==> config.mk <==
export PLATFORM = ihp-sg13g2
export DESIGN_NAME = rr_mux412_arbiter
export DESIGN_NICKNAME = d
export VERILOG_FILES = /design/src/rtl/rr_mux412_arbiter.sv
export SDC_FILE = /design/constraint.sdc
export NUM_CORES = 1
export LEC_CHECK = 0
export ABC_AREA = 1
export BUFFER_PORTS_ARGS = -buffer_cell sg13g2_buf_2
export CAP_MARGIN = 10
export CORE_MARGIN = 18
export CORE_UTILIZATION = 35
export CTS_CLUSTER_DIAMETER = 60
export DETAILED_ROUTE_END_ITERATION = 7
export SETUP_SLACK_MARGIN = 0.05
export SLEW_MARGIN = 0
export SYNTH_ARGS = -nofsm -noshare
export SYNTH_HDL_FRONTEND = slang
export SYNTH_SLANG_ARGS = --single-unit
==> constraint.sdc <==
create_clock -name clk -period 0.9 [get_ports clk]
set_input_delay 0.045 -clock clk [delete_from_list [all_inputs] [get_ports clk]]
set_output_delay 0.045 -clock clk [all_outputs]
set_load 0.005 [all_outputs]
==> src/rtl/rr_mux412_arbiter.sv <==
// rr_mux412_arbiter: round-robin arbiter that shares one output channel
// between four requesters through a 4:1 mux. It owns select sequencing,
// the valid/ready handshake and burst-length fairness.
module rr_mux412_arbiter #(
  parameter int DATA_LEN  = 2,
  parameter int MAX_BURST = 4
) (
  input  logic                clk,
  input  logic                rst_n,
  input  logic [3:0]          req_valid,
  input  logic [DATA_LEN-1:0] req_data0,
  input  logic [DATA_LEN-1:0] req_data1,
  input  logic [DATA_LEN-1:0] req_data2,
  input  logic [DATA_LEN-1:0] req_data3,
  output logic [3:0]          req_ready,
  output logic                out_valid,
  output logic [DATA_LEN-1:0] out_data,
  input  logic                out_ready,
  output logic [1:0]          out_sel,
  output logic                busy
);

  typedef enum logic {
    ST_IDLE = 1'b0,
    ST_BUSY = 1'b1
  } state_t;

  // Beat count at which an accepted beat closes the current grant.
  localparam logic [3:0] BURST_LAST = 4'(MAX_BURST - 1);

  state_t              r_state;
  logic [1:0]          r_out_sel;
  logic [1:0]          r_last_grant;
  logic [3:0]          r_beat_cnt;

  logic [1:0]          w_winner;
  logic [DATA_LEN-1:0] w_mux_data;
  logic                w_xfer;
  logic                w_release;

  // Rotating-priority pick: first valid requester after the last grant.
  // Scanning from the farthest candidate back keeps the closest one.
  function automatic logic [1:0] rr_pick(input logic [1:0] last, input logic [3:0] valid);
    logic [1:0] pick;
    logic [1:0] cand;
    pick = last;
    for (int k = 4; k >= 1; k--) begin
      cand = last + 2'(k);
      if (valid[cand]) begin
        pick = cand;
      end else begin
        pick = pick;
      end
    end
    return pick;
  endfunction

  // Winner selection for the next grant.
  always_comb begin
    w_winner = rr_pick(r_last_grant, req_valid);
  end

  // The 4:1 datapath mux, steered by the registered grant index.
  always_comb begin
    w_mux_data = '0;
    case (r_out_sel)
      2'd0:    w_mux_data = req_data0;
      2'd1:    w_mux_data = req_data1;
      2'd2:    w_mux_data = req_data2;
      2'd3:    w_mux_data = req_data3;
      default: w_mux_data = req_data0;
    endcase
  end

  // Handshake outputs: pass-through of the granted port while busy, quiet otherwise.
  always_comb begin
    out_valid = 1'b0;
    out_data  = '0;
    req_ready = 4'b0000;
    busy      = 1'b0;
    if (r_state == ST_BUSY) begin
      out_valid            = req_valid[r_out_sel];
      out_data             = w_mux_data;
      req_ready[r_out_sel] = out_ready;
      busy                 = 1'b1;
    end else begin
      out_valid = 1'b0;
      out_data  = '0;
      req_ready = 4'b0000;
      busy      = 1'b0;
    end
  end

  // Transfer and release conditions for the held grant. A dropped valid
  // releases at once; a full burst releases only on an accepted beat.
  always_comb begin
    w_xfer    = (r_state == ST_BUSY) && req_valid[r_out_sel] && out_ready;
    w_release = (!req_valid[r_out_sel]) || (w_xfer && (r_beat_cnt == BURST_LAST));
  end

  assign out_sel = r_out_sel;

  // Grant FSM: IDLE picks a winner, BUSY holds it until burst end or valid drop.
  always_ff @(posedge clk or negedge rst_n) begin
    if (!rst_n) begin
      r_state      <= ST_IDLE;
      r_out_sel    <= 2'b00;
      r_last_grant <= 2'b11;
      r_beat_cnt   <= 4'd0;
    end else begin
      case (r_state)
        ST_IDLE: begin
          if (|req_valid) begin
            r_out_sel  <= w_winner;
            r_beat_cnt <= 4'd0;
            r_state    <= ST_BUSY;
          end else begin
            r_state <= ST_IDLE;
          end
        end
        ST_BUSY: begin
          if (w_release) begin
            r_last_grant <= r_out_sel;
            r_beat_cnt   <= 4'd0;
            r_state      <= ST_IDLE;
          end else if (w_xfer && (r_beat_cnt != 4'hF)) begin
            r_beat_cnt <= r_beat_cnt + 4'd1;
          end else begin
            r_beat_cnt <= r_beat_cnt;
          end
        end
        default: begin
          r_state    <= ST_IDLE;
          r_beat_cnt <= 4'd0;
        end
      endcase
    end
  end

endmodule

==> results of run 1 <==
[worst reg2reg max path: cells and delay by family, from the launching register on]
| kind | cells | stage delay, ns |
|---|---|---|
| flops | 1 | 0.22 |
| simple gates | 6 | 0.39 |
| buf+inv | 2 | 0.13 |
| compound gates | 1 | 0.08 |
[timing repair]
| action | in CTS | in global routing |
|---|---|---|
| resized for setup | 12 | 17 |
| setup buffers | 2 | 1 |
| gates cloned | 0 | 0 |
| endpoints found under the setup margin | 13 | 14 |
| pin swaps | 4 | 5 |
[synth_stat cells]
master	count	share of area [%]
sg13g2_nor2_1	11	5.7
sg13g2_nor3_1	2	1.3
sg13g2_nor2b_1	2	1.3
sg13g2_dfrbpq_1	9	31
sg13g2_nand3_1	10	6.5
sg13g2_buf_16	1	3.2
sg13g2_inv_1	13	5.0
sg13g2_xnor2_1	2	2.1
sg13g2_inv_2	2	1.0
sg13g2_a22oi_1	4	3.1
sg13g2_nor2_2	1	0.78
sg13g2_buf_8	1	1.7
sg13g2_a21oi_1	4	2.6
sg13g2_inv_4	1	0.78
sg13g2_nand2_2	10	7.8
sg13g2_nand2b_2	1	1.0
sg13g2_o21ai_1	7	4.5
sg13g2_xor2_1	2	2.1
sg13g2_nand2_1	29	15
sg13g2_nand4_1	4	3.1
[power groups by stage]
| stage | combinational, mW | sequential (mW) | clock, mW |
|---|---|---|---|
| finish | 1.68 | 0.882 | 0.159 |
| floorplan | 0.882 | 0.870 | 0 |
| detailed placement | 1.39 | 0.870 | 0 |
| global placement | 1.35 | 0.866 | 0 |
| global route | 1.85 | 0.896 | 0.181 |
| CTS | 1.54 | 0.865 | 0.163 |
[layout make-up]
cell class,instances,area [sq um],area share [%]
timing repair buffer,54,506.2,26.05
clock inverter,1,5.443,0.2801
sequential,9,450.0,23.16
inverter,16,103.4,5.322
clock buffer,3,27.22,1.401
multi-input combinational,89,851.0,43.79
[flip-flops by register name, summed over array words and instances (netlist names)]
| name | flops |
|---|---|
| out_sel | 2 |
| r_beat_cnt | 4 |
| r_last_grant | 2 |
| r_state | 1 |
[path summary, 6_finish.rpt]
kind                                               endpoint  cells past startpoint
worst min-delay path              r_beat_cnt[0]$_DFFE_PN0P_                      1
min in group clk                r_last_grant[1]$_DFFE_PN1P_                      1
worst max register to register  r_last_grant[0]$_DFFE_PN1P_                      9
worst min register to register  r_last_grant[1]$_DFFE_PN1P_                      1
worst max-delay path            r_last_grant[0]$_DFFE_PN1P_                      9
max in group asynchronous       r_last_grant[0]$_DFFE_PN1P_                      2
[layer usage]
layer / vias up / part of all wire (%) / global-route usage, %
Metal1: 496 / - / -
Metal2: 388 / 52 / 11.58
Metal3: 6 / 47 / 8.508
Metal4: 0 / 0.55 / 0
Metal5: - / 0 / 0
[cell usage in the layout, fill, tap and decap left out]
cell type / count
sg13g2_buf_2: 30
sg13g2_inv_1: 10
sg13g2_nor2b_2: 1
sg13g2_o21ai_1: 7
sg13g2_nand4_1: 4
sg13g2_buf_1: 23
sg13g2_nor2b_1: 1
sg13g2_nand2b_2: 1
sg13g2_nand3_1: 10
sg13g2_a21oi_1: 4
sg13g2_dfrbpq_1: 4
sg13g2_xnor2_1: 2
sg13g2_inv_2: 6
sg13g2_nand2_2: 18
sg13g2_nor2_1: 5
sg13g2_nor2_2: 7
sg13g2_dfrbpq_2: 5
sg13g2_xor2_1: 2
sg13g2_nor3_1: 2
sg13g2_a22oi_1: 4
sg13g2_nand2_1: 21
sg13g2_buf_8: 4
sg13g2_inv_4: 1
[cells by family (layout without fill, tap and decap cells)]
| logic type | count (synthesis) | in the layout | synth area share [%] |
|---|---|---|---|
| and+or+nand+nor | 70 | 70 | 42.44 |
| buffers and inverters | 18 | 74 | 11.77 |
| AOI/OAI and AO/OA | 15 | 15 | 10.21 |
| DFF | 9 | 9 | 31.44 |
| xor gates and xnor gates | 4 | 4 | 4.140 |
==> metrics.txt, run 1 <==
well-tap cell count 0; antenna violations before repair 0; arrival time of the worst setup path 0.99 ns; number of top-level design ports 25; number of pins with negative max-slew slack in the final report 0; fraction of power consumed by the clock network 5.8%; worst setup path start out_sel[0]$_DFFE_PN0P_; H-tree depth 1; TritonCTS Sinks 9; Synth Register Bits 9; VDD IR max 0.01796 V; number of buffers inserted by port buffering 24; starting density of the core 36.88%; Final Routed Wirelength 3.278 mm; Worst Path Required 0.93 ns; failing checks setup timing; Detailed Route Iter0 Violations 45; non-filler instance count after layout 172; critical-path cell with the highest stage delay sg13g2_dfrbpq_2; global-route total usage across every layer 4.936%; pre-CTS worst setup slack -0.04215 ns; start-to-end type of the worst setup path flop to flop; post-synthesis to final-layout area growth 38.55%; Cells after Synth 116; Hold Worst Slack 0.04349 ns; share of final-layout standard cells stronger than drive strength 1 42.44%; buffer depth of the longest clock path 2; highest net fanout along the worst path 6; vias in the first global route 924; Routed Metal3 length 1.545 mm; Worst Tran Pin Value 0.2414 ns; global placer's final weighted congestion 0.5876; list of cells traversed by the critical path nand2_2 > inv_4 > nand2_2 > nand2_2 > nand2b_2 > nand2_2 > nand2_2 > buf_8 > o21ai_1; final routed wire length divided by cell count 19.06 microns; global-route wire length before repair 5.270 mm; TritonCTS clock tree done; area inside the core boundary 0.003803 sq mm; largest net degree at the start of global routing 9; area of all placed cells without fillers 0.001943 sq mm; Metal4 wire length 18 microns; cts hold-fix bufs 0; net count of the mapped netlist 131; Final WS setup -0.05470 ns; Hold Fails Final Rpt 0; setup repair after global routing missed its margin true; final core utilization 51.10%; maximum clock rate 1047 MHz; grt ovf 0; sequential share of power 32.4%; placed insts 166; crit path capture type flop; number of max-cap violations 0; DIE HEIGHT 99.30 microns; placed wire-length estimate after detailed placement 2.649 mm; Die Span X 99.30 microns; Metal2 layer wirelength in the final routing 1.714 mm; die footprint 0.009860 sq mm; count of warnings emitted by yosys 1; Avg Synthesized Cell Area 12.09 sq um; Placed Instance Area 0.001780 sq mm; clock skew 0.003400 ns; switching power share of the total 39.29%; Tmin final 0.9547 ns; number of vias per cell after detailed routing 5.174; headroom to the max-slew limit 90.37%; internal power summed over all cells 1.654 mW; power density of the placed cells 1402 mW/mm^2; Synth cell types 20; worst-skew pair later-pin latency 0.16 ns; Clock transition at path regs 0.06 ns; # setup viols final 10; Switch Pwr 1.070 mW; setup slack on the worst flop-to-flop path -0.05 ns; part of the cycle the worst path needs 106.1%; number of buffers created by CTS 3; root buffer cell sg13g2_buf_2; Total Nets Final 188; overall power of the completed layout 2.724 mW; delay-heaviest family, CP simple AND/OR/NAND/NOR gates; sum of negative setup slack -0.4192 ns; Rows 16; netlist area before placement 0.001403 sq mm; Static Leak 126.1 nW; first-pass iteration count of the detailed router 4; combinational group share of total power 61.8%; crit-path max cell delay 0.22 ns; CP Launch Type flop; result of the run finished, violations left; Antenna Violating Nets Remaining 0; number of antenna cells inserted 0; post-synthesis sequential area ratio 31.44%; pins over their fanout limit 0; buffers plus inverters on the worst setup path 2; DR DRC count 0; path class of the lowest-slack min-delay path input pin to asynchronous set/reset pin; number of filler cells placed in the layout 238; number of vias in the routed layout 890; library cell appearing most often on the critical path sg13g2_nand2_2; worst reg2reg path startpoint out_sel[0]$_DFFE_PN0P_
Note: power is estimated with default switching activity, not from simulation.
==> inputs of run 2 (changes only) <==
ABC_AREA = 0   (was 1)
CORE_AREA = 18 18 81 84   (was unset)
CORE_MARGIN = unset   (was 18)
CORE_UTILIZATION = unset   (was 35)
DIE_AREA = 0 0 99 102   (was unset)
==> run 2 against run 1 <==
Net effect:
- the flow still finishes with violations (setup timing)
- critical path depth is 5 lower
- clock power is 4% higher
- count of clock-buffer cells in the layout stayed put
- via count is 25% lower
- cell area is 19% lower
- cell count is 35% lower
- critical endpoint unchanged
- total power is 23% lower
- synthesized cell count is 34% lower
- core utilization is 12 points lower
- sequential share of layout area is 5.2 points higher
- global-route usage is 1.0 points lower
==> metrics.txt, run 2 <==
number of max-cap violations 0 (unchanged); Placed Instance Area 0.001404 sq mm (-21%); crit-path max cell delay 0.23 ns (about the same); buffer depth of the longest clock path 2 (unchanged); most frequent standard cell in the layout excluding fill and tap cells sg13g2_buf_2; largest net degree at the start of global routing 9 (unchanged); root buffer cell sg13g2_buf_2; number of antenna cells inserted 0 (unchanged); area inside the core boundary 0.004010 sq mm (+5.4%); global-route wire length before repair 4.384 mm (-17%); power density of the placed cells 1343 mW/mm^2 (-4.2%); Final Routed Wirelength 2.710 mm (-17%); critical-path cell with the highest stage delay sg13g2_mux4_1; register bank with the most flops r_beat_cnt; number of buffers inserted by port buffering 24 (unchanged); non-filler instance count after layout 112 (-35%); placed wire-length estimate after detailed placement 2.226 mm (-16%); list of cells traversed by the critical path mux4_1 > inv_2 > o21ai_1 > mux2_1; DR DRC count 0 (unchanged); number of top-level design ports 25 (unchanged); area of all placed cells without fillers 0.001566 sq mm (-19%); most frequently used flop master after synthesis sg13g2_dfrbpq_1; arrival time of the worst setup path 0.99 ns (about the same); part of the cycle the worst path needs 104.6% (-1.5 points); Die Span X 99 microns (-0.30%); final routed wire length divided by cell count 24.20 microns (+27%); start-to-end type of the worst setup path flop to flop; clock skew 0.005466 ns (+0.002066 ns); CP Launch Type flop; Tmin final 0.9411 ns (-0.01362 ns); most frequent cell after synthesis sg13g2_inv_1; Synth Register Bits 9 (unchanged); number of flip-flops under the largest register name 4 (unchanged); count of warnings emitted by yosys 1 (unchanged); Antenna Violating Nets Remaining 0 (unchanged); TritonCTS Sinks 9 (unchanged); grt ovf 0 (unchanged); Clock transition at path regs 0.06 ns (about the same); DIE HEIGHT 102 microns (+2.7%); headroom to the max-slew limit 92.60% (+2.2 points); first-pass iteration count of the detailed router 4 (unchanged); top library cells by usage in the layout, fill and taps aside sg13g2_buf_2 (29), sg13g2_inv_1 (11), sg13g2_dfrbpq_1 (7); sequential cell area in the final layout 444.5 sq um (-1.2%); post-synthesis to final-layout area growth 30.36%; placed insts 105 (-37%); maximum clock rate 1063 MHz (+1.4%); setup repair after global routing missed its margin true; buffers plus inverters on the worst setup path 1 (-1); Static Leak 159.9 nW (+27%); number of vias per cell after detailed routing 5.964 (+15%); net count of the mapped netlist 91 (-31%); fraction of post-synthesis cell area in the top cell type by area 36.71% (+5.3 points); # setup viols final 6 (-4); global-route total usage across every layer 3.890% (-1.0 points); failing checks setup timing; number of vias in the routed layout 668 (-25%); number of buffers created by CTS 3 (unchanged); Synth cell types 22 (+10%); leading cell types by count after synthesis sg13g2_inv_1 (12), sg13g2_dfrbpq_1 (9), sg13g2_and2_1 (5), sg13g2_nand3_1 (5), sg13g2_o21ai_1 (5); Hold Fails Final Rpt 0 (unchanged); vias in the first global route 723 (-22%); pins over their fanout limit 0 (unchanged); Rows 17 (+1); starting density of the core 29.95% (-6.9 points); final core utilization 39.05% (-12 points); Cells after Synth 76 (-34%); well-tap cell count 0 (unchanged); H-tree depth 1 (unchanged); TritonCTS clock tree done; delay-heaviest family, CP multiplexers; number of filler cells placed in the layout 266 (+12%); Worst Path Required 0.95 ns (+0.02 ns); Total Nets Final 128 (-32%); netlist area before placement 0.001201 sq mm (-14%); die footprint 0.01010 sq mm (+2.4%); sum of negative setup slack -0.1181 ns (+0.3012 ns); Hold Worst Slack 0.07105 ns (+0.02756 ns); result of the run finished, violations left; global placer's final weighted congestion 0.5078 (-14%); post-synthesis sequential area ratio 36.71% (+5.3 points); Final WS setup -0.04109 ns (+0.01362 ns); crit path capture type flop; number of pins with negative max-slew slack in the final report 0 (unchanged); share of final-layout standard cells stronger than drive strength 1 38.39% (-4.0 points); highest net fanout along the worst path 3 (-3); Worst Tran Pin Value 0.1854 ns (-0.05594 ns); largest cells by area after synthesis sg13g2_dfrbpq_1 (37%), sg13g2_mux4_1 (9.5%), sg13g2_inv_1 (5.4%), sg13g2_mux2_1 (4.5%), sg13g2_and2_1 (3.8%); Detailed Route Iter0 Violations 47 (+4.4%); combined area of the multi-input logic cells 655.0 sq um (-23%); worst-skew pair later-pin latency 0.16 ns (about the same); antenna violations before repair 0 (unchanged); path class of the lowest-slack min-delay path input pin to asynchronous set/reset pin; cts hold-fix bufs 0 (unchanged); Avg Synthesized Cell Area 15.80 sq um (+31%); VDD IR max 0.005847 V (-67%); library cell with the largest summed area after synthesis sg13g2_dfrbpq_1
run 2: changes by cell type after synthesis, moves of 3 or more:
| cell | change |
|---|---|
| sg13g2_nand3_1 | -5 |
| sg13g2_nand2_2 | -10 |
| sg13g2_mux2_1 | +3 |
| sg13g2_mux4_1 | +3 |
| sg13g2_nor2_1 | -7 |
| sg13g2_and2_1 | +5 |
| sg13g2_nand2_1 | -25 |
run 2: layout make-up:
cell class / count / share of cell area [%]
multi-input combinational: 53 / 41.83
clock buffer: 3 / 1.738
clock inverter: 1 / 0.3476
timing repair buffer: 34 / 23.29
inverter: 12 / 4.403
sequential: 9 / 28.39
run 2: per-stage QoR:
stage	worst slack (ns)	total power, mW
2_1_floorplan	-0.04836	1.528
3_3_place_gp	0.006967	1.686
3_5_place_dp	-0.01228	1.705
4_1_cts	-0.05000	1.931
5_1_grt	-0.1109	2.249
6_report	-0.04109	2.104
run 2: layer usage:
layer   routed length, microns  track usage (%)  part of all wire [%]
Metal2                    1367            9.779                    50
Metal3                    1306            6.132                    48
Metal4                      36                0                   1.3
Metal5                       0                0                     0
run 2: what timing repair did:
action | in CTS | in global routing
setup buffers | 2 | 1
setup endpoints to repair | 12 | 14
pin swaps | 0 | 8
gates resized for setup | 4 | 15
run 2: logic make-up (layout without fill, tap and decap cells):
logic type             count (synthesis)  after routing  synth area share [%]
DFF                                    9              9                 36.71
AOI/OAI and AO/OA                     14             14                 12.07
muxes                                  6              6                 14.05
and+or+nand+nor                       33             33                 25.99
buffers and inverters                 14             50                 11.18
run 2: where the power goes:
group | internal, mW | switching [mW]
logic | 0.649 | 0.446
clock network | 0.0697 | 0.0948
registers | 0.742 | 0.102
total | 1.46 | 0.643
run 2: path summary, 6_finish.rpt:
path | from | to | slack [ns] | cells past startpoint
max | out_sel[1]$_DFFE_PN0P_ | r_last_grant[0]$_DFFE_PN1P_ | -0.04 | 4
min | rst_n | out_sel[1]$_DFFE_PN0P_ | 0.07 | 1
max reg2reg | out_sel[1]$_DFFE_PN0P_ | r_last_grant[0]$_DFFE_PN1P_ | -0.04 | 4
min reg2reg | r_beat_cnt[1]$_DFFE_PN0P_ | r_beat_cnt[1]$_DFFE_PN0P_ | 0.37 | 2
max in group asynchronous | rst_n | out_sel[0]$_DFFE_PN0P_ | 0.57 | 2
min in group clk | out_ready | r_beat_cnt[1]$_DFFE_PN0P_ | 0.08 | 3
run 2: worst register-to-register path, stage delays in order (launching register included):
cell	delay [ns]
sg13g2_dfrbpq_2	0.21
sg13g2_mux4_1	0.23
sg13g2_inv_2	0.04
sg13g2_o21ai_1	0.15
sg13g2_mux2_1	0.20
==> inputs of run 3 (changes only) <==
SETUP_SLACK_MARGIN = 0.02   (was 0.05)
==> run 3 against run 2 <==
Net effect:
- the run still ends with setup timing unresolved
- clock skew barely moved
- clock power barely moved
- cell area fell by 3.5%
- via count rose by 3.9%
- core utilization fell by 1.4 points
- critical path type unchanged
==> metrics.txt, run 3 (same netlist as run 2, synthesis figures left out) <==
number of buffers inserted by port buffering 24 (unchanged); global-route wire length before repair 4.370 mm (-0.32%); part of the cycle the worst path needs 104.7% (about the same); number of vias in the routed layout 694 (+3.9%); Hold Fails Final Rpt 0 (unchanged); starting density of the core 29.95% (unchanged); setup repair after global routing missed its margin true; sequential share of power 42.6% (+2.5 points); list of cells traversed by the critical path mux4_1 > inv_2 > o21ai_1 > mux2_1; fraction of power consumed by the clock network 8.3% (+0.5 points); global-route total usage across every layer 3.880% (-0.010 points); share of final-layout standard cells stronger than drive strength 1 33.93% (-4.5 points); # setup viols final 7 (+1); Rows 17 (unchanged); internal power summed over all cells 1.372 mW (-6.0%); number of antenna cells inserted 0 (unchanged); placed wire-length estimate after detailed placement 2.226 mm (unchanged); Switch Pwr 0.6107 mW (-5.0%); start-to-end type of the worst setup path flop to flop; DR DRC count 0 (unchanged); Static Leak 162.2 nW (+1.4%); grt ovf 0 (unchanged); Antenna Violating Nets Remaining 0 (unchanged); Detailed Route Iter0 Violations 45 (-4.3%); final routed wire length divided by cell count 24.05 microns (-0.59%); final core utilization 37.69% (-1.4 points); VDD IR max 0.005313 V (-9.1%); number of vias per cell after detailed routing 6.196 (+3.9%); headroom to the max-slew limit 92.64% (about the same); failing checks setup timing; well-tap cell count 0 (unchanged); number of flip-flops under the largest register name 4 (unchanged); Tmin final 0.9420 ns (+0.0009256 ns); vias in the first global route 722 (-0.14%); number of buffers created by CTS 3 (unchanged); switching power share of the total 30.79% (+0.24 points); highest net fanout along the worst path 3 (unchanged); clock skew 0.005557 ns (+0.00009076 ns); Final WS setup -0.04201 ns (-0.0009256 ns); register bank with the most flops r_beat_cnt; Die Span X 99 microns (unchanged); area inside the core boundary 0.004010 sq mm (unchanged); placed insts 105 (unchanged); arrival time of the worst setup path 0.99 ns (about the same); pins over their fanout limit 0 (unchanged); worst-skew pair later-pin latency 0.16 ns (about the same); Final Routed Wirelength 2.694 mm (-0.59%); most frequent standard cell in the layout excluding fill and tap cells sg13g2_buf_2; result of the run finished, violations left; Worst Tran Pin Value 0.1845 ns (-0.0009387 ns); Worst Path Required 0.95 ns (about the same); TritonCTS clock tree done; crit-path max cell delay 0.23 ns (about the same); cts hold-fix bufs 0 (unchanged); pre-CTS worst setup slack -0.01228 ns (unchanged); largest net degree at the start of global routing 9 (unchanged); crit path capture type flop; maximum clock rate 1062 MHz (about the same); post-synthesis to final-layout area growth 25.83%; CP Launch Type flop; number of max-cap violations 0 (unchanged); sequential cell area in the final layout 444.5 sq um (unchanged); Hold Worst Slack 0.07272 ns (+0.001670 ns); Clock transition at path regs 0.06 ns (about the same); root buffer cell sg13g2_buf_2; path class of the lowest-slack min-delay path input pin to asynchronous set/reset pin; number of filler cells placed in the layout 268 (+0.75%); buffer depth of the longest clock path 2 (unchanged); TritonCTS Sinks 9 (unchanged); H-tree depth 1 (unchanged); global placer's final weighted congestion 0.5078 (unchanged); power density of the placed cells 1312 mW/mm^2 (-2.3%); number of top-level design ports 25 (unchanged); die footprint 0.01010 sq mm (unchanged); number of pins with negative max-slew slack in the final report 0 (unchanged); critical-path cell with the highest stage delay sg13g2_mux4_1; DIE HEIGHT 102 microns (unchanged); non-filler instance count after layout 112 (unchanged); overall power of the completed layout 1.983 mW (-5.7%); top library cells by usage in the layout, fill and taps aside sg13g2_buf_2 (28), sg13g2_inv_1 (12), sg13g2_dfrbpq_1 (7); combinational group share of total power 49.1% (-2.9 points); first-pass iteration count of the detailed router 4 (unchanged); antenna violations before repair 0 (unchanged); Total Nets Final 128 (unchanged); combined area of the multi-input logic cells 644.1 sq um (-1.7%)
run 3: area by class of cell:
class | instances | area share, %
sequential | 9 | 29.41
clock inverter | 1 | 0.3601
inverter | 12 | 4.442
timing repair buffer | 34 | 21.37
multi-input combinational | 53 | 42.62
clock buffer | 3 | 1.801
run 3: timing repair:
item,4_1_cts,5_1_grt
pin swaps,0,6
setup endpoints to repair,10,14
gates resized for setup,3,10
setup buffers,2,1
run 3: path summary, 6_finish.rpt:
check                                          startpoint                           to  slack (ns)  cells past startpoint
max in group asynchronous                           rst_n       out_sel[0]$_DFFE_PN0P_        0.57                      2
worst max-delay path               out_sel[1]$_DFFE_PN0P_  r_last_grant[0]$_DFFE_PN1P_       -0.04                      4
worst min-delay path                                rst_n       out_sel[1]$_DFFE_PN0P_        0.07                      1
worst max register to register     out_sel[1]$_DFFE_PN0P_  r_last_grant[0]$_DFFE_PN1P_       -0.04                      4
worst min register to register  r_beat_cnt[1]$_DFFE_PN0P_    r_beat_cnt[1]$_DFFE_PN0P_        0.37                      2
min in group clk                                out_ready    r_beat_cnt[1]$_DFFE_PN0P_        0.08                      3
run 3: critical path, delay by kind of cell, from the launching register on:
kind | cells | cell delay (ns)
muxes | 2 | 0.43
DFF | 1 | 0.21
AOI/OAI and AO/OA | 1 | 0.15
buffers and inverters | 1 | 0.04
run 3: metrics by stage:
| step | TNS [ns] | cell area, sq um |
|---|---|---|
| after detailed placement | -0.03021 | 1404 |
| final | -0.1466 | 1511 |
| after CTS | -0.3112 | 1468 |
| after global routing | -0.8489 | 1511 |
| after floorplan | -0.2279 | 1203 |
| after global placement | 0 | 1404 |
run 3: power by group through the flow:
stage | Clock, mW | Combinational [mW] | Sequential, mW
after floorplan | 0 | 0.674 | 0.855
after global placement | 0 | 0.847 | 0.839
after detailed placement | 0 | 0.863 | 0.842
after CTS | 0.167 | 0.921 | 0.838
after global routing | 0.187 | 1.09 | 0.861
final | 0.164 | 0.974 | 0.845
run 3: metal layers:
layer | share of wire [%] | wire (microns) | GRT usage [%]
Metal4 | 2.6 | 70 | 0
Metal5 | 0.22 | 6 | 0
Metal3 | 48 | 1303 | 6.132
Metal2 | 49 | 1314 | 9.732
